--- src/rtl/uart_tx.sv ---
// 8N1 UART transmitter: one start bit, eight data bits LSB first, one stop bit.
// tx and busy are registered and drive the pad/host directly.
module uart_tx #(
  parameter int unsigned TICKS_PER_BIT = 87
) (
  input  logic       clk,
  input  logic       reset,
  input  logic       start,
  input  logic [7:0] data_in,
  output logic       tx,
  output logic       busy
);

  localparam int unsigned CNT_W = (TICKS_PER_BIT > 1) ? $clog2(TICKS_PER_BIT) : 1;
  localparam logic [CNT_W-1:0] TICK_LAST = CNT_W'(TICKS_PER_BIT - 1);

  typedef enum logic [1:0] {
    ST_IDLE  = 2'd0,
    ST_START = 2'd1,
    ST_DATA  = 2'd2,
    ST_STOP  = 2'd3
  } state_e;

  state_e           state_q, state_d;
  logic [CNT_W-1:0] tick_cnt_q, tick_cnt_d;
  logic [2:0]       bit_idx_q, bit_idx_d;
  logic [7:0]       shift_q, shift_d;
  logic             tx_q, tx_d;
  logic             busy_q, busy_d;
  logic             bit_done;

  assign bit_done = (tick_cnt_q == TICK_LAST);

  // Next-state and next-output logic; tx_d is the level for the coming bit slot.
  always_comb begin
    state_d    = state_q;
    tick_cnt_d = tick_cnt_q;
    bit_idx_d  = bit_idx_q;
    shift_d    = shift_q;
    tx_d       = tx_q;
    busy_d     = busy_q;

    unique case (state_q)
      ST_IDLE: begin
        tx_d       = 1'b1;
        busy_d     = 1'b0;
        tick_cnt_d = '0;
        if (start) begin
          shift_d = data_in;
          tx_d    = 1'b0;
          busy_d  = 1'b1;
          state_d = ST_START;
        end
      end

      ST_START: begin
        if (bit_done) begin
          tick_cnt_d = '0;
          bit_idx_d  = 3'd0;
          tx_d       = shift_q[0];
          shift_d    = {1'b0, shift_q[7:1]};
          state_d    = ST_DATA;
        end else begin
          tick_cnt_d = tick_cnt_q + CNT_W'(1);
        end
      end

      ST_DATA: begin
        if (bit_done) begin
          tick_cnt_d = '0;
          if (bit_idx_q == 3'd7) begin
            tx_d    = 1'b1;
            state_d = ST_STOP;
          end else begin
            bit_idx_d = bit_idx_q + 3'd1;
            tx_d      = shift_q[0];
            shift_d   = {1'b0, shift_q[7:1]};
          end
        end else begin
          tick_cnt_d = tick_cnt_q + CNT_W'(1);
        end
      end

      ST_STOP: begin
        tx_d = 1'b1;
        if (bit_done) begin
          tick_cnt_d = '0;
          busy_d     = 1'b0;
          state_d    = ST_IDLE;
        end else begin
          tick_cnt_d = tick_cnt_q + CNT_W'(1);
        end
      end

      default: begin
        tx_d       = 1'b1;
        busy_d     = 1'b0;
        tick_cnt_d = '0;
        state_d    = ST_IDLE;
      end
    endcase
  end

  // Synchronous reset aborts any frame in flight and parks the line high.
  always_ff @(posedge clk) begin
    if (!reset) begin
      state_q    <= ST_IDLE;
      tick_cnt_q <= '0;
      bit_idx_q  <= 3'd0;
      shift_q    <= 8'd0;
      tx_q       <= 1'b1;
      busy_q     <= 1'b0;
    end else begin
      state_q    <= state_d;
      tick_cnt_q <= tick_cnt_d;
      bit_idx_q  <= bit_idx_d;
      shift_q    <= shift_d;
      tx_q       <= tx_d;
      busy_q     <= busy_d;
    end
  end

  assign tx   = tx_q;
  assign busy = busy_q;

endmodule

--- config.mk ---
export PLATFORM = ihp-sg13g2
export DESIGN_NAME = uart_tx
export DESIGN_NICKNAME = d
export VERILOG_FILES = /design/src/rtl/uart_tx.sv
export SDC_FILE = /design/constraint.sdc
export NUM_CORES = 1
export LEC_CHECK = 0
export ABC_AREA = 1
export BUFFER_PORTS_ARGS = -buffer_cell sg13g2_buf_2
export CORE_MARGIN = 22
export CORE_UTILIZATION = 45
export CTS_CLUSTER_DIAMETER = 150
export DETAILED_ROUTE_END_ITERATION = 10
export GPL_TIMING_DRIVEN = 0
export MAX_ROUTING_LAYER = Metal4
export PLACE_DENSITY = 0.76
export SLEW_MARGIN = 20
export SYNTH_ARGS = -nofsm -noshare
export SYNTH_HDL_FRONTEND = slang
export SYNTH_SLANG_ARGS = --single-unit
--- constraint.sdc ---
create_clock -name clk -period 1.1 [get_ports clk]
set_clock_uncertainty 0.15 [all_clocks]
set_input_delay 0.22 -clock clk [delete_from_list [all_inputs] [get_ports clk]]
set_output_delay 0.22 -clock clk [all_outputs]
set_load 0.01 [all_outputs]
--- ihp-sg13g2_excerpts/config.mk ---
# From ihp-sg13g2/config.mk (excerpt)
# The design's config.mk overrides what is set with ?=.
export DONT_USE_CELLS += \
sg13g2_lgcp_1 \
sg13g2_sighold \
sg13g2_slgcp_1 \
sg13g2_dfrbp_2
export CORE_MARGIN ?= 17.5
export PLACE_DENSITY ?= 0.65
export MIN_ROUTING_LAYER    ?= Metal2
export MAX_ROUTING_LAYER    ?= Metal5
--- ihp-sg13g2_excerpts/tech.lef ---
# From ihp-sg13g2/lef/sg13g2_tech.lef (excerpt)
LAYER Metal1
  TYPE ROUTING ;
  DIRECTION HORIZONTAL ;
  PITCH 0.42 ;
  WIDTH 0.16 ;
END Metal1
LAYER Metal2
  TYPE ROUTING ;
  DIRECTION VERTICAL ;
  PITCH 0.48 ;
  WIDTH 0.20 ;
END Metal2
LAYER Metal3
  TYPE ROUTING ;
  DIRECTION HORIZONTAL ;
  PITCH 0.42 ;
  WIDTH 0.20 ;
END Metal3
LAYER Metal4
  TYPE ROUTING ;
  DIRECTION VERTICAL ;
  PITCH 0.48 ;
  WIDTH 0.20 ;
END Metal4
LAYER Metal5
  TYPE ROUTING ;
  DIRECTION HORIZONTAL ;
  PITCH 0.42 ;
  WIDTH 0.20 ;
END Metal5
# From ihp-sg13g2/lef/sg13g2_stdcell.lef (excerpt)
SITE CoreSite
  CLASS CORE ;
  SIZE 0.48 BY 3.78 ;
END CoreSite
--- ihp-sg13g2_excerpts/setRC.tcl ---
# From ihp-sg13g2/setRC.tcl (excerpt)
# Resistance in kohm and capacitance in pF, per um of wire. Final timing uses extracted values instead.
set_layer_rc -layer Metal2 -resistance 2.53519E-03 -capacitance 1.69121E-04
set_layer_rc -layer Metal3 -resistance 1.54329E-03 -capacitance 1.82832E-04
set_layer_rc -layer Metal4 -resistance 6.31424E-04 -capacitance 1.66454E-04
set_layer_rc -layer Metal5 -resistance 6.84051E-04 -capacitance 8.57431E-05
set_wire_rc -signal -resistance 2.07259E-03 -capacitance 1.73072E-04
set_wire_rc -clock -resistance 2.48603E-03 -capacitance 1.44812E-04
--- ihp-sg13g2_excerpts/cells.lib ---
/* Parts of the Liberty data used for synthesis and timing (excerpt, values as in the source).
   Cells: for some kinds of gate, the type with the most instances after synthesis of the first run.
   Some cells of the worst setup path after synthesis of the first run are included. Some of that
   path's arcs have their delay table, in full. Other cells, attributes and tables are omitted. */
/* ihp-sg13g2/lib/sg13g2_stdcell_typ_1p20V_25C.lib */
library (sg13g2_stdcell_typ_1p20V_25C) {
  delay_model : table_lookup;
  capacitive_load_unit (1,pf);
  leakage_power_unit : "1pW";
  time_unit : "1ns";
  voltage_unit : "1V";
  input_threshold_pct_fall : 50;
  input_threshold_pct_rise : 50;
  nom_temperature : 25;
  nom_voltage : 1.2;
  output_threshold_pct_fall : 50;
  output_threshold_pct_rise : 50;
  slew_lower_threshold_pct_fall : 20;
  slew_lower_threshold_pct_rise : 20;
  slew_upper_threshold_pct_fall : 80;
  slew_upper_threshold_pct_rise : 80;
  operating_conditions (sg13g2_stdcell_typ_1p20V_25C) {
    process : 1;
    temperature : 25;
    voltage : 1.2;
  }
  lu_table_template (TIMING_DELAY_7x7ds1) {
    variable_1 : input_net_transition;
    variable_2 : total_output_net_capacitance;
  }
  cell (sg13g2_dfrbpq_1) {
    area : 48.9888;
    cell_leakage_power : 510.516;
    pin (Q) {
      direction : "output";
      function : "IQ";
      max_capacitance : 0.3;
    }
    pin (CLK) {
      direction : "input";
      capacitance : 0.00276968;
      rise_capacitance : 0.00296935;
      fall_capacitance : 0.00253673;
    }
    pin (D) {
      direction : "input";
      capacitance : 0.00141962;
      rise_capacitance : 0.00140953;
      fall_capacitance : 0.00142972;
    }
    pin (RESET_B) {
      direction : "input";
      capacitance : 0.00508666;
      rise_capacitance : 0.00509659;
      fall_capacitance : 0.00507838;
    }
    ff (IQ,IQN) {
      clear : "RESET_B'";
      clocked_on : "CLK";
      next_state : "D";
    }
  }
  cell (sg13g2_inv_1) {
    area : 5.4432;
    cell_leakage_power : 63.0032;
    pin (Y) {
      direction : "output";
      function : "!(A)";
      max_capacitance : 0.3;
    }
    pin (A) {
      direction : "input";
      capacitance : 0.00286745;
      rise_capacitance : 0.0029192;
      fall_capacitance : 0.00281571;
    }
  }
  cell (sg13g2_inv_4) {
    area : 10.8864;
    pin (Y) {
      direction : "output";
      function : "!(A)";
      max_capacitance : 1.2;
      timing () {
        related_pin : "A";
        timing_sense : negative_unate;
        timing_type : combinational;
        cell_rise (TIMING_DELAY_7x7ds1) {
          index_1 ("0.0186, 0.0966, 0.174, 0.3294, 0.6408, 1.263, 2.5074");
          index_2 ("0.001, 0.0936, 0.156, 0.2592, 0.432, 0.72, 1.2");
          values ( \
            "0.01671, 0.0844096, 0.127816, 0.19952, 0.319393, 0.519524, 0.852236", \
            "0.031066, 0.126824, 0.17191, 0.243966, 0.363921, 0.563875, 0.897199", \
            "0.0379709, 0.16034, 0.210845, 0.285806, 0.406411, 0.6062, 0.939507", \
            "0.0459545, 0.212193, 0.275806, 0.363018, 0.491678, 0.694287, 1.02737", \
            "0.0547583, 0.287164, 0.373185, 0.487323, 0.642389, 0.864387, 1.20605", \
            "0.0626853, 0.384039, 0.507319, 0.662527, 0.868879, 1.14411, 1.53181", \
            "0.0663318, 0.503964, 0.678712, 0.903827, 1.19042, 1.56368, 2.05668" \
          );
        }
      }
    }
    pin (A) {
      direction : "input";
      capacitance : 0.0112211;
      rise_capacitance : 0.0114223;
      fall_capacitance : 0.0110198;
    }
  }
  cell (sg13g2_nand2_1) {
    area : 7.2576;
    cell_leakage_power : 81.2456;
    pin (Y) {
      direction : "output";
      function : "!(A*B)";
      max_capacitance : 0.3;
    }
    pin (A) {
      direction : "input";
      capacitance : 0.00288593;
      rise_capacitance : 0.00292764;
      fall_capacitance : 0.00284422;
    }
    pin (B) {
      direction : "input";
      capacitance : 0.00297812;
      rise_capacitance : 0.00309603;
      fall_capacitance : 0.0028602;
    }
  }
  cell (sg13g2_nand2_2) {
    area : 10.8864;
    pin (Y) {
      direction : "output";
      function : "!(A*B)";
      max_capacitance : 0.6;
      timing () {
        related_pin : "A";
        timing_sense : negative_unate;
        timing_type : combinational;
        cell_fall (TIMING_DELAY_7x7ds1) {
          index_1 ("0.0186, 0.0966, 0.174, 0.3294, 0.6408, 1.263, 2.5074");
          index_2 ("0.001, 0.0468, 0.078, 0.1296, 0.216, 0.36, 0.6");
          values ( \
            "0.027759, 0.128487, 0.194985, 0.3049, 0.488909, 0.795165, 1.30555", \
            "0.0486642, 0.169885, 0.237191, 0.347275, 0.531201, 0.837848, 1.34838", \
            "0.0604594, 0.205843, 0.277278, 0.388975, 0.572965, 0.879277, 1.39052", \
            "0.0763355, 0.262417, 0.345925, 0.467489, 0.655471, 0.962134, 1.4726", \
            "0.099341, 0.346731, 0.452737, 0.598365, 0.809961, 1.12933, 1.64114", \
            "0.131764, 0.467953, 0.607116, 0.796369, 1.05556, 1.42464, 1.97195", \
            "0.178595, 0.631576, 0.82412, 1.07624, 1.41814, 1.88283, 2.53313" \
          );
        }
      }
    }
    pin (A) {
      direction : "input";
      capacitance : 0.00559162;
      rise_capacitance : 0.00568422;
      fall_capacitance : 0.00549903;
    }
    pin (B) {
      direction : "input";
      capacitance : 0.00571313;
      rise_capacitance : 0.00595231;
      fall_capacitance : 0.00547395;
    }
  }
  cell (sg13g2_nor2_1) {
    area : 7.2576;
    cell_leakage_power : 82.9235;
    pin (Y) {
      direction : "output";
      function : "!(A+B)";
      max_capacitance : 0.3;
    }
    pin (A) {
      direction : "input";
      capacitance : 0.00304068;
      rise_capacitance : 0.00301218;
      fall_capacitance : 0.00306918;
    }
    pin (B) {
      direction : "input";
      capacitance : 0.00291906;
      rise_capacitance : 0.00299277;
      fall_capacitance : 0.00284534;
    }
  }
  cell (sg13g2_nor2_2) {
    area : 10.8864;
    pin (Y) {
      direction : "output";
      function : "!(A+B)";
      max_capacitance : 0.3;
      timing () {
        related_pin : "B";
        timing_sense : negative_unate;
        timing_type : combinational;
        cell_rise (TIMING_DELAY_7x7ds1) {
          index_1 ("0.0186, 0.0966, 0.174, 0.3294, 0.6408, 1.263, 2.5074");
          index_2 ("0.001, 0.0234, 0.039, 0.0648, 0.108, 0.18, 0.3");
          values ( \
            "0.0310609, 0.0993172, 0.144975, 0.219761, 0.344584, 0.552478, 0.899323", \
            "0.0515849, 0.133242, 0.179925, 0.255235, 0.380412, 0.588677, 0.935714", \
            "0.062146, 0.161613, 0.212425, 0.289809, 0.415365, 0.623506, 0.970105", \
            "0.0767924, 0.204997, 0.266687, 0.354271, 0.486423, 0.696637, 1.04305", \
            "0.0960221, 0.26652, 0.346924, 0.456857, 0.612191, 0.839146, 1.19266", \
            "0.121341, 0.34647, 0.454533, 0.599503, 0.797765, 1.07213, 1.46405", \
            "0.153764, 0.45101, 0.594452, 0.790402, 1.05603, 1.41106, 1.90204" \
          );
        }
      }
    }
    pin (A) {
      direction : "input";
      capacitance : 0.00580332;
      rise_capacitance : 0.0057576;
      fall_capacitance : 0.00584904;
    }
    pin (B) {
      direction : "input";
      capacitance : 0.00560432;
      rise_capacitance : 0.00575112;
      fall_capacitance : 0.00545751;
    }
  }
  cell (sg13g2_o21ai_1) {
    area : 9.072;
    cell_leakage_power : 126.64;
    pin (Y) {
      direction : "output";
      function : "!((A1+A2)*B1)";
      max_capacitance : 0.3;
    }
    pin (A1) {
      direction : "input";
      capacitance : 0.00337155;
      rise_capacitance : 0.00346418;
      fall_capacitance : 0.00327892;
    }
    pin (A2) {
      direction : "input";
      capacitance : 0.0033406;
      rise_capacitance : 0.00352754;
      fall_capacitance : 0.00315366;
    }
    pin (B1) {
      direction : "input";
      capacitance : 0.00320963;
      rise_capacitance : 0.00329962;
      fall_capacitance : 0.00311964;
    }
  }
}
# Word level (Yosys, flattened, before mapping)
# Index checks and enable logic that the tools add are counted.
# totals
regBits	22
inputBits	11
output_inout_bits	2
# classes
add_sub_neg	2
n_eq_ne	11
n_mux	25
reduce_logical	10
# op_table
operator	count
8-bit 2-to-1 mux	4
8-bit case mux with 3 select lines	1
7-bit case mux with 2 select lines	1
2-bit != test, second input constant	6
2-bit 2-to-1 mux	5
5-bit AND reduction	2
3-bit 2-to-1 mux	3
2-bit case mux with 4 select lines	1
7-bit by 1-bit adder with 7-bit output, second input constant	1
7-bit equality test, second input constant	1
7-bit 2-to-1 mux	1
1-bit 2-to-1 mux	6
3-bit case mux with 2 select lines	1
2-bit equality test, second input constant	2
1-bit case mux with 4 select lines	1
2-bit AND reduction	2
4-bit AND reduction	1
2-bit nonzero test	2
3-bit by 1-bit adder with 3-bit output, second input constant	1
3-bit equality test, second input constant	1
3-bit nonzero test	1
3-bit OR reduction	1
2-bit by 1-bit equality test with 1-bit output, second input constant	1
2-bit logical NOT	1
1-bit case mux with 2 select lines	1

# Longest topological paths before layout
# Gate-level depths: netlist of the first run.
# depth
ltp_word	4
mapped_depth	10
depth_no_buf	9

# Least setup slack after synthesis of the first run
# OpenSTA, ideal clock, no wires.
# synth_timing
path_type	reg2reg
start	register state_q[0]
end	register shift_q[4]
setup_time_ns	0.118
arrival_time_ns	0.805
slack_ns	0.027
path_stages_with_launch	10
path_buffers	1
period_less_slack_ns	1.073
cell_sequence	dfrbpq_1 inv_4 nand2_2 nand2b_2 nand2_2 nand2_2 buf_8 nand2_2 nand2_2 nor2_2
# synth_via
elab_chain_cells	3
elab_cells_between_ends	10
# synth_rtl
element	line	source
start: declaration	24	state_e state_q, state_d;
start signal: assignment	114	state_q <= state_d;
2-bit equality test, or another cell as far along	43	unique case (state_q)
2-bit != test (no source line) / 3-bit nonzero test (equally long branches)	n/a	
5-bit AND reduction (no source line)	n/a	
end signal: assignment	117	shift_q <= shift_d;
end: declaration	27	logic [7:0] shift_q, shift_d;
# Parallel ways exist; a longest one is shown, timed or not.
# A chain may end at the register's enable or synchronous reset.

# Worst setup path after layout of the first run
# layout_timing
start	register tick_cnt_q[0]
end	register shift_q[4]
# layout_via
elab_chain_cells	3
elab_cells_between_ends	4
# layout_rtl
element	line	source
start: declaration	25	logic [CNT_W-1:0] tick_cnt_q, tick_cnt_d;
start signal: assignment	115	tick_cnt_q <= tick_cnt_d;
7-bit equality test *	32	assign bit_done = (tick_cnt_q == TICK_LAST);
2-bit != test (no source line)	n/a	
5-bit AND reduction (no source line) *	n/a	
# Mark *: on every way between the ends. The rest lies on a longest branch, timed or not.

# The excerpt's cells in the synthesized netlist of the first run
# synth_cell_usage
cell_type	count	area_um2
nand2_1	33	239.5
dfrbpq_1	22	1077.8
nor2_1	22	159.7
inv_1	15	81.6
nand2_2	13	141.5
o21ai_1	11	99.8
nor2_2	8	87.1
inv_4	2	21.8
types not in the excerpt (14)	34	353.8
total	160	2262.6

# Worst setup path after synthesis of the first run, arc by arc
# OpenSTA, ideal clock, no wires.
# synth_launch
path_type	reg2reg
launch_clock_arrival_ns	0.0000
# synth_arcs
cell_type	pins	edges	input_transition_ns	load_pF	arc_delay_ns	out_arrival_ns
dfrbpq_1	CLK->Q	rise->fall	0.0000	0.0344	0.2245	0.2245
inv_4	A->Y	fall->rise	0.1114	0.0057	0.0375	0.2620
nand2_2	A->Y	rise->fall	0.0298	0.0107	0.0527	0.3147
nand2b_2	A_N->Y	fall->fall	0.0496	0.0175	0.1369	0.4516
nand2_2	A->Y	fall->rise	0.0683	0.0092	0.0470	0.4986
nand2_2	B->Y	rise->fall	0.0409	0.0226	0.0892	0.5878
buf_8	A->X	fall->fall	0.0809	0.0490	0.1098	0.6976
nand2_2	A->Y	fall->rise	0.0355	0.0057	0.0318	0.7294
nand2_2	A->Y	rise->fall	0.0278	0.0055	0.0403	0.7697
nor2_2	B->Y	fall->rise	0.0307	0.0014	0.0355	0.8052
# synth_path_end
arrival_time_ns	0.8052
required_ns	0.8322
slack_ns	0.0270

==> results.yml, run 1 <==
synth:
  synthSimpleGateAreaFrac_pct: 36.2
  ys_seq_area_share_pct: 47.6
  yosys.cell_count.top_type: "nand2_1"
  synth_largest_area_cell: "dfrbpq_1"
  synthTopCellsByArea: "dfrbpq_1, nand2_1, nor2_1"
  synth_compound_area_share_pct: 7.22
  synth-seq-cells: 22
  synth_cells: 160
  synth_warnings: 1
  syn_avg_cell_area_um2: 14.1
  synth_mux_area_share_pct: 0
  synth_top_area_share_pct: 47.6
  ys_top_cells_by_count: "nand2_1, dfrbpq_1, nor2_1"
  netlist_area_mm2: 0.00226
  ys_types: 22
  synth_xor_area_share_pct: 0
  synth_comb_area_leader: "simple AND/OR/NAND/NOR gates"
  synth_ff_type: "dfrbpq_1"
critical_path:
  crit_family: "simple AND/OR/NAND/NOR gates"
  max_stage_delay_ns: 0.20
  cp_data_arrival_time_ns: 1.09
  worstRegToRegCells: 12
  critPathCaptureType: "register"
  cp_cell_sequence: "inv_4 > nand2_2 > nor2_2 > nand2_2 > buf_8 > nand2_2 > nand2_2 > buf_8 > buf_16 > nand2_2 > nand2_2 > nor2_2"
  cp.depth: 12
  cp.required_ns: 1.03
  r2r_setup_slack_ns: -0.06
  crit_top_cell: "nand2_2"
  crit_type: "reg -> reg"
  crit_buf_inv: 4
  cpMaxStageDelayCell: "dfrbpq_2"
  crit_fanout: 8
  critPathLaunchType: "register"
sta:
  setup_slack_ns: -0.0567
  hold_slack_ns: 0.0654
  post-route-min-period_ns: 1.16
  max_slew_margin_pct: 92.3
  fmax_mhz: 865
  finalCritPeriodShare_pct: 105
  tightest_slew_ns: 0.194
  finalMaxSlewViolations: 0
  setup_viol: 11
  drv_fanout: 0
  rsz0062_at_grt: "yes"
  hold_viol_final: 0
global_routing:
  grt-ovfl-total: 0
  grt_pass1_wl_um: 6190
  grt_pass1_vias: 1080
  grt_max_degree: 9
  track_usage_pct: 6.13
  antenna_found_initial: 0
drt:
  drt-initial-drc-count: 68
  vias: 1119
  routedWlPerCell_um: 17.0
  vias_per_cell: 4.93
  ant_nets: 0
  firstDrtPassIters: 4
  drcViolationCount: 0
  routed_wl_um: 3850
clock_tree:
  clock-sinks: 22
  clockBufferDepth: 2
  cts_tree: "done"
  root_buffer: "buf_4"
  cts_buffers: 5
  htreeDepth: 2
  clock_latency_ns: 0.19
  clkTransAtPathRegs_ns: 0.04
floorplan:
  die_height_um: 115
  ioPinCount: 13
  dieWidth_um: 115
  start_util_pct: 47.1
  core.rowCount: 18
  core_mm2: 0.00480
  dieArea_mm2: 0.0132
  num_tap_cells: 0
cells_and_area:
  seq_area_mm2: 0.00109
  drive_gt1_share_pct: 30.8
  multi_input_area_um2: 992
  syn_to_final_growth_pct: 29.9
  fin_area_mm2: 0.00294
  nFillCells: 261
  n_antenna_cell: 0
  nets: 238
placed_design:
  io_buffers: 12
  post-dp-hpwl_um: 2780
  routabilityCongestion: 0.597
  post_dp_cell_area_mm2: 0.00255
hold_path:
  hold_depth: 3
  min_path_type: "in -> reg"
power:
  leakagePower_nw: 132
  peakVddDrop_mv: 5.20
  power_density_mw_per_mm2: 589
outcome:
  status: "finished with violations"
  violations: "negative setup slack"
run:
  drv_cap: 0
-- path summary, 6_finish.rpt --
check                start         end
max          tick_cnt_q[0]  shift_q[4]
min                  reset  state_q[0]
max reg2reg  tick_cnt_q[0]  shift_q[4]
min reg2reg           busy        busy
-- power by group --
group          switching, mW  internal [mW]  total [mW]
clock                  0.176          0.173       0.349
sequential            0.0123           1.13        1.14
combinational          0.121          0.117       0.237
total                  0.309           1.42        1.73
-- layer usage --
metal | global-route usage, % | up-vias | wire length, µm
Metal2 | 12.9 | 466 | 2330
Metal4 | 0 | 0 | 118
Metal1 | - | 623 | -
Metal5 | - | - | 0
Metal3 | 5.63 | 30 | 1410
-- registers in the layout (all words and copies together) (netlist names) --
register    count
bit_idx_q       3
tx              1
state_q         2
busy            1
tick_cnt_q      7
shift_q         8
-- cell families (layout without fill, tap and decap cells) --
logic type | Yosys count | count (layout)
and+or+nand+nor | 95 | 95
other | 1 | 22
DFF | 22 | 22
AOI/OAI and AO/OA | 18 | 18
buffers and inverters | 24 | 70
-- cell usage in the layout, fill, tap and decap left out, types with 2 or more instances in the layout --
| master | count |
|---|---|
| a21oi_1 | 6 |
| buf_1 | 19 |
| buf_2 | 16 |
| buf_4 | 7 |
| buf_8 | 5 |
| dfrbpq_1 | 13 |
| dfrbpq_2 | 9 |
| inv_1 | 16 |
| inv_2 | 2 |
| inv_4 | 4 |
| nand2_1 | 32 |
| nand2_2 | 14 |
| nand3_1 | 5 |
| nor2_1 | 22 |
| nor2_2 | 8 |
| nor3_1 | 8 |
| o21ai_1 | 11 |
| tiehi | 22 |
-- layout make-up --
type,instances,area share [%]
buffer,4,2.41
clock buffer,5,2.47
clock inverter,2,0.370
inverter,20,4.57
multi-input combinational,113,33.8
sequential,22,37.2
tie,22,5.43
timing repair buffer,39,13.8
-- metrics by stage --
step / util (%) / setup TNS, ns / instances / power [mW] / worst slack [ns]
3_3_place_gp: 52.6 / -0.365 / 193 / 1.32 / -0.0666
6_report: 61.2 / -0.346 / 227 / 1.73 / -0.0567
2_1_floorplan: - / 0 / 181 / 1.28 / 0.0270
3_5_place_dp: 53.2 / -2.85 / 197 / 1.33 / -0.324
4_1_cts: 59.1 / -0.174 / 219 / 1.72 / -0.0331
5_1_grt: 61.2 / -1.14 / 227 / 1.80 / -0.120
-- timing repair --
action	4_1_cts	5_1_grt
gates resized for setup	20	10
setup endpoints to repair	19	21
hold endpoints to repair	0	0
pin swaps	4	7
setup buffers	15	9
hold buffers	0	0
-- worst min-delay path: stages --
cell and delay (ns):
buf_2 0.08, nand3_1 0.05, nor2_1 0.03
(Power assumes the default switching activity.)
==> inputs of run 2 (changes only) <==
--- a/config.mk
+++ b/config.mk
@@ -6,14 +6,14 @@
 export NUM_CORES = 1
 export LEC_CHECK = 0
 export ABC_AREA = 1
-export BUFFER_PORTS_ARGS = -buffer_cell sg13g2_buf_2
 export CORE_MARGIN = 22
-export CORE_UTILIZATION = 45
+export CORE_UTILIZATION = 55
 export CTS_CLUSTER_DIAMETER = 150
 export DETAILED_ROUTE_END_ITERATION = 10
+export DONT_BUFFER_PORTS = 1
 export GPL_TIMING_DRIVEN = 0
 export MAX_ROUTING_LAYER = Metal4
-export PLACE_DENSITY = 0.76
+export PLACE_DENSITY = 0.85
 export SLEW_MARGIN = 20
 export SYNTH_ARGS = -nofsm -noshare
 export SYNTH_HDL_FRONTEND = slang
==> run 2 against run 1 <==
The flow still finishes with violations (negative setup slack). Final cell count shrank 3.1%. Setup slack lost 0.0034 ns. Die area shrank 11%. Worst hold slack lost 0.033 ns. Register-to-register slack is essentially flat. Critical endpoint is now shift_q[2]. Highest routed layer unchanged.
==> results.yml, run 2 (synthesized netlist as in run 1, its figures left out) <==
floorplan:
  dieArea_mm2: 0.0117
  ioPinCount: 13
  die_height_um: 108
  core_mm2: 0.00386
  num_tap_cells: 0
  core.rowCount: 16
  dieWidth_um: 108
  start_util_pct: 58.6
sta:
  finalMaxSlewViolations: 0
  max_slew_margin_pct: 91.4
  setup_slack_ns: -0.0601
  hold_viol_final: 0
  finalCritPeriodShare_pct: 105
  rsz0062_at_grt: "yes"
  hold_slack_ns: 0.0324
  tightest_slew_ns: 0.215
  setup_viol: 10
  fmax_mhz: 862
  drv_fanout: 0
  post-route-min-period_ns: 1.16
  finalSetupTns_ns: -0.324
cells_and_area:
  drive_gt1_share_pct: 33.2
  final_util_pct: 76.6
  largest_reg_flops: 8
  fin_area_mm2: 0.00296
  n_antenna_cell: 0
  nFillCells: 160
  multi_input_area_mm2: 0.00106
  top_regs: "shift_q: 8 flops, tick_cnt_q: 7 flops, bit_idx_q: 3 flops"
  syn_to_final_growth_pct: 30.6
  final_cell_mix: "nand2_1, tiehi, buf_1"
  nets: 231
  seq_area_mm2: 0.00110
  top_register: "shift_q"
  final_common_cell: "nand2_1"
  instances_no_fill: 220
drt:
  vias: 1174
  ant_nets: 0
  drt-initial-drc-count: 110
  wl_metal3_um: 1620
  firstDrtPassIters: 5
  routed_wl_um: 4480
  drcViolationCount: 0
  vias_per_cell: 5.34
  wl_metal2_um: 2440
  routedWlPerCell_um: 20.3
  wl_metal4_um: 417
hold_path:
  min_path_type: "in -> reg"
critical_path:
  cpMaxStageDelayCell: "dfrbpq_2"
  critPathLaunchType: "register"
  crit_buf_inv: 4
  critPathCaptureType: "register"
  crit_fanout: 4
  max_stage_delay_ns: 0.24
  cp_cell_sequence: "inv_4 > nand2_2 > nand2_2 > inv_4 > buf_1 > buf_1 > nand2_1 > o21ai_1 > nor2_2 > nor2_2"
  cp.required_ns: 1.04
  crit_type: "reg -> reg"
  cp_data_arrival_time_ns: 1.10
  crit_family: "simple AND/OR/NAND/NOR gates"
power:
  clockPowerShare_pct: 16.3
  p_switching_mw: 0.323
  p_total_mw: 1.66
  leakagePower_nw: 78.5
  internal_power_mw: 1.34
  swShare_pct: 19.4
  peakVddDrop_mv: 3.51
  combPwrFrac_pct: 15.2
  power_density_mw_per_mm2: 563
  p_seq_share_pct: 68.5
placed_design:
  routabilityCongestion: 0.599
  post-dp-hpwl_um: 2740
  dp.cells: 185
  io_buffers: 0
  post_dp_cell_area_mm2: 0.00244
  dp_slack_ns: -0.332
global_routing:
  grt_max_degree: 9
  grt_pass1_vias: 1139
  grt-ovfl-total: 0
  track_usage_pct: 7.22
  antenna_found_initial: 0
  grt_pass1_wl_um: 6720
clock_tree:
  clockBufferDepth: 2
  clock-sinks: 22
  htreeDepth: 2
  cts_tree: "done"
  root_buffer: "buf_2"
  clock_latency_ns: 0.21
  cts_buffers: 5
  clkTransAtPathRegs_ns: 0.07
run:
  drv_cap: 0
outcome:
  violations: "negative setup slack"
  status: "finished with violations"
==> run 2: repair_timing <==
| item | CTS | global route |
|---|---|---|
| cloned | 0 | 0 |
| setup buffers | 11 | 14 |
| hold buffers | 3 | 1 |
| endpoints found under the setup margin | 20 | 22 |
| pin swaps | 2 | 8 |
| resized for setup | 23 | 27 |
| endpoints found under the hold margin | 5 | 1 |
==> run 2: power groups by stage <==
stage	clock network (mW)	logic, mW	registers (mW)
final	0.271	0.254	1.14
after global routing	0.315	0.275	1.14
after CTS	0.280	0.204	1.14
after detailed placement	0	0.157	1.16
after global placement	0	0.145	1.16
after floorplan	0	0.130	1.15
==> run 2: per-layer routing <==
layer | GRT usage, % | vias up | share of wire [%]
Metal1 | - | 614 | -
Metal2 | 14.0 | 496 | 54
Metal3 | 7.28 | 64 | 36
Metal4 | 0.321 | 0 | 9.3
Metal5 | - | - | 0
==> run 2: worst paths after layout <==
kind                start            to  slack (ns)  cells after the start
min reg2reg  bit_idx_q[2]  bit_idx_q[2]        0.17                      2
max reg2reg    state_q[1]    shift_q[2]       -0.06                     10
max            state_q[1]    shift_q[2]       -0.06                     10
min                 reset    shift_q[0]        0.03                      3
==> run 2: worst min-delay path, stage by stage <==
cell and delay (ns):
buf_8 0.06, nand2_1 0.05, nor2_2 0.03
==> run 2: area by class of cell <==
class / count / share of cell area (%)
clock inverters: 2 / 0.368
multi-input cells: 113 / 35.8
tie cells: 22 / 5.40
flip-flops and latches: 22 / 37.1
plain buffers: 4 / 2.89
inverters: 20 / 4.48
clock buffers: 5 / 1.53
repair buffers: 32 / 12.4
==> inputs of run 3 (changes only) <==
--- a/config.mk
+++ b/config.mk
@@ -7,14 +7,15 @@
 export LEC_CHECK = 0
 export ABC_AREA = 1
 export CORE_MARGIN = 22
-export CORE_UTILIZATION = 55
+export CORE_UTILIZATION = 34
 export CTS_CLUSTER_DIAMETER = 150
 export DETAILED_ROUTE_END_ITERATION = 10
 export DONT_BUFFER_PORTS = 1
 export GPL_TIMING_DRIVEN = 0
 export MAX_ROUTING_LAYER = Metal4
-export PLACE_DENSITY = 0.85
+export PLACE_DENSITY = 0.6
 export SLEW_MARGIN = 20
 export SYNTH_ARGS = -nofsm -noshare
 export SYNTH_HDL_FRONTEND = slang
 export SYNTH_SLANG_ARGS = --single-unit
+export TNS_END_PERCENT = 10
==> run 3 against run 2 <==
The run still ends with negative setup slack unresolved. Sequential cell count stayed put. Wire length shrank 17%. Sequential share of layout area is 1.4 points higher. Register-to-register slack improved by 0.03 ns. Worst hold slack got worse by 0.025 ns. Cell area fell by 4.1%. Utilization is 33 points lower. Non-clock buffer count is 6 lower. Setup slack gained 0.032 ns. Clock power up 32%.
==> results.yml, run 3 (synthesized netlist as in run 1, its figures left out) <==
cells_and_area:
  top_regs: "shift_q: 8 flops, tick_cnt_q: 7 flops, bit_idx_q: 3 flops"
  syn_to_final_growth_pct: 25.3
  final_util_pct: 44.0
  largest_reg_flops: 8
  drive_gt1_share_pct: 27.1
  top_register: "shift_q"
  fin_area_mm2: 0.00284
  final_cell_mix: "nand2_1, tiehi, nor2_1"
  instances_no_fill: 214
  nets: 225
  final_common_cell: "nand2_1"
  n_antenna_cell: 0
critical_path:
  critPathLaunchType: "register"
  crit_fanout: 5
  cp.required_ns: 1.02
  cp_data_arrival_time_ns: 1.05
  crit_type: "reg -> reg"
  critPathCaptureType: "register"
outcome:
  violations: "negative setup slack"
  status: "finished with violations"
clock_tree:
  root_buffer: "buf_4"
  clkTransAtPathRegs_ns: 0.04
  cts_tree: "done"
  htreeDepth: 2
  clock-sinks: 22
  cts_buffers: 5
  clock_latency_ns: 0.19
  clockBufferDepth: 2
placed_design:
  post_dp_cell_area_mm2: 0.00244
  io_buffers: 0
  dp_slack_ns: -0.334
  dp.cells: 185
  routabilityCongestion: 0.596
  post-dp-hpwl_um: 2520
drt:
  vias_per_cell: 4.89
  ant_nets: 0
  firstDrtPassIters: 4
  routed_wl_um: 3700
  wl_metal3_um: 1490
  wl_metal4_um: 31
  drt-initial-drc-count: 25
  drcViolationCount: 0
  vias: 1046
  routedWlPerCell_um: 17.3
  wl_metal2_um: 2180
floorplan:
  die_height_um: 126
  dieArea_mm2: 0.0158
  num_tap_cells: 0
  core_mm2: 0.00644
  dieWidth_um: 126
  start_util_pct: 35.1
  core.rowCount: 21
  ioPinCount: 13
run:
  drv_cap: 0
global_routing:
  grt-ovfl-total: 0
  grt_max_degree: 9
  grt_pass1_wl_um: 6040
  track_usage_pct: 4.89
  grt_pass1_vias: 1098
  antenna_found_initial: 0
power:
  power_density_mw_per_mm2: 603
  peakVddDrop_mv: 3.93
  leakagePower_nw: 235
  p_total_mw: 1.71
hold_path:
  min_path_type: "in -> reg"
sta:
  hold_viol_final: 0
  hold_slack_ns: 0.00722
  rsz0062_at_grt: "yes"
  finalMaxSlewViolations: 0
  tightest_slew_ns: 0.210
  post-route-min-period_ns: 1.13
  finalCritPeriodShare_pct: 103
  drv_fanout: 0
  finalSetupTns_ns: -0.135
  fmax_mhz: 886
  max_slew_margin_pct: 91.6
  setup_slack_ns: -0.0285
  setup_viol: 7
run 3: path summary, 6_finish.rpt:
check                             startpoint  slack (ns)           end  cells after the start
worst max-delay path              state_q[0]       -0.03    shift_q[1]                      8
worst min-delay path                   reset       0.007    shift_q[7]                      2
worst max register to register    state_q[0]       -0.03    shift_q[1]                      8
worst min register to register  bit_idx_q[2]        0.15  bit_idx_q[2]                      2
run 3: metal layers:
| metal | track usage, % | vias to the layer above | share of wire (%) |
|---|---|---|---|
| Metal5 | - | - | 0 |
| Metal4 | 0 | 0 | 0.84 |
| Metal3 | 5.41 | 6 | 40 |
| Metal2 | 9.08 | 440 | 59 |
| Metal1 | - | 600 | - |
run 3: power breakdown:
group | switching [mW] | total [mW] | internal, mW
Clock | 0.186 | 0.359 | 0.173
Sequential | 0.0136 | 1.14 | 1.13
Combinational | 0.108 | 0.208 | 0.0991
Total | 0.308 | 1.71 | 1.40
run 3: layout make-up:
class	instances	area (µm²)
plain buffers	4	76.2
clock buffers	5	72.6
clock inverters	2	10.9
fillers	421	3600
inverters	20	131
multi-input cells	113	1000
flip-flops and latches	22	1090
tie cells	22	160
repair buffers	26	292
run 3: critical path, cell delays in order, from the launching register on:
cell      delay, ns
dfrbpq_2       0.21
buf_2          0.11
o21ai_1        0.13
nand2_2        0.09
nand2_2        0.06
buf_8          0.08
buf_1          0.09
nor2_2         0.04
nor2_1         0.05
run 3: repair_timing:
action,4_1_cts,5_1_grt
setup buffers,17,2
pin swaps,4,3
resized for setup,20,8
hold endpoints to repair,3,0
endpoints found under the setup margin,20,16
hold buffers,3,0
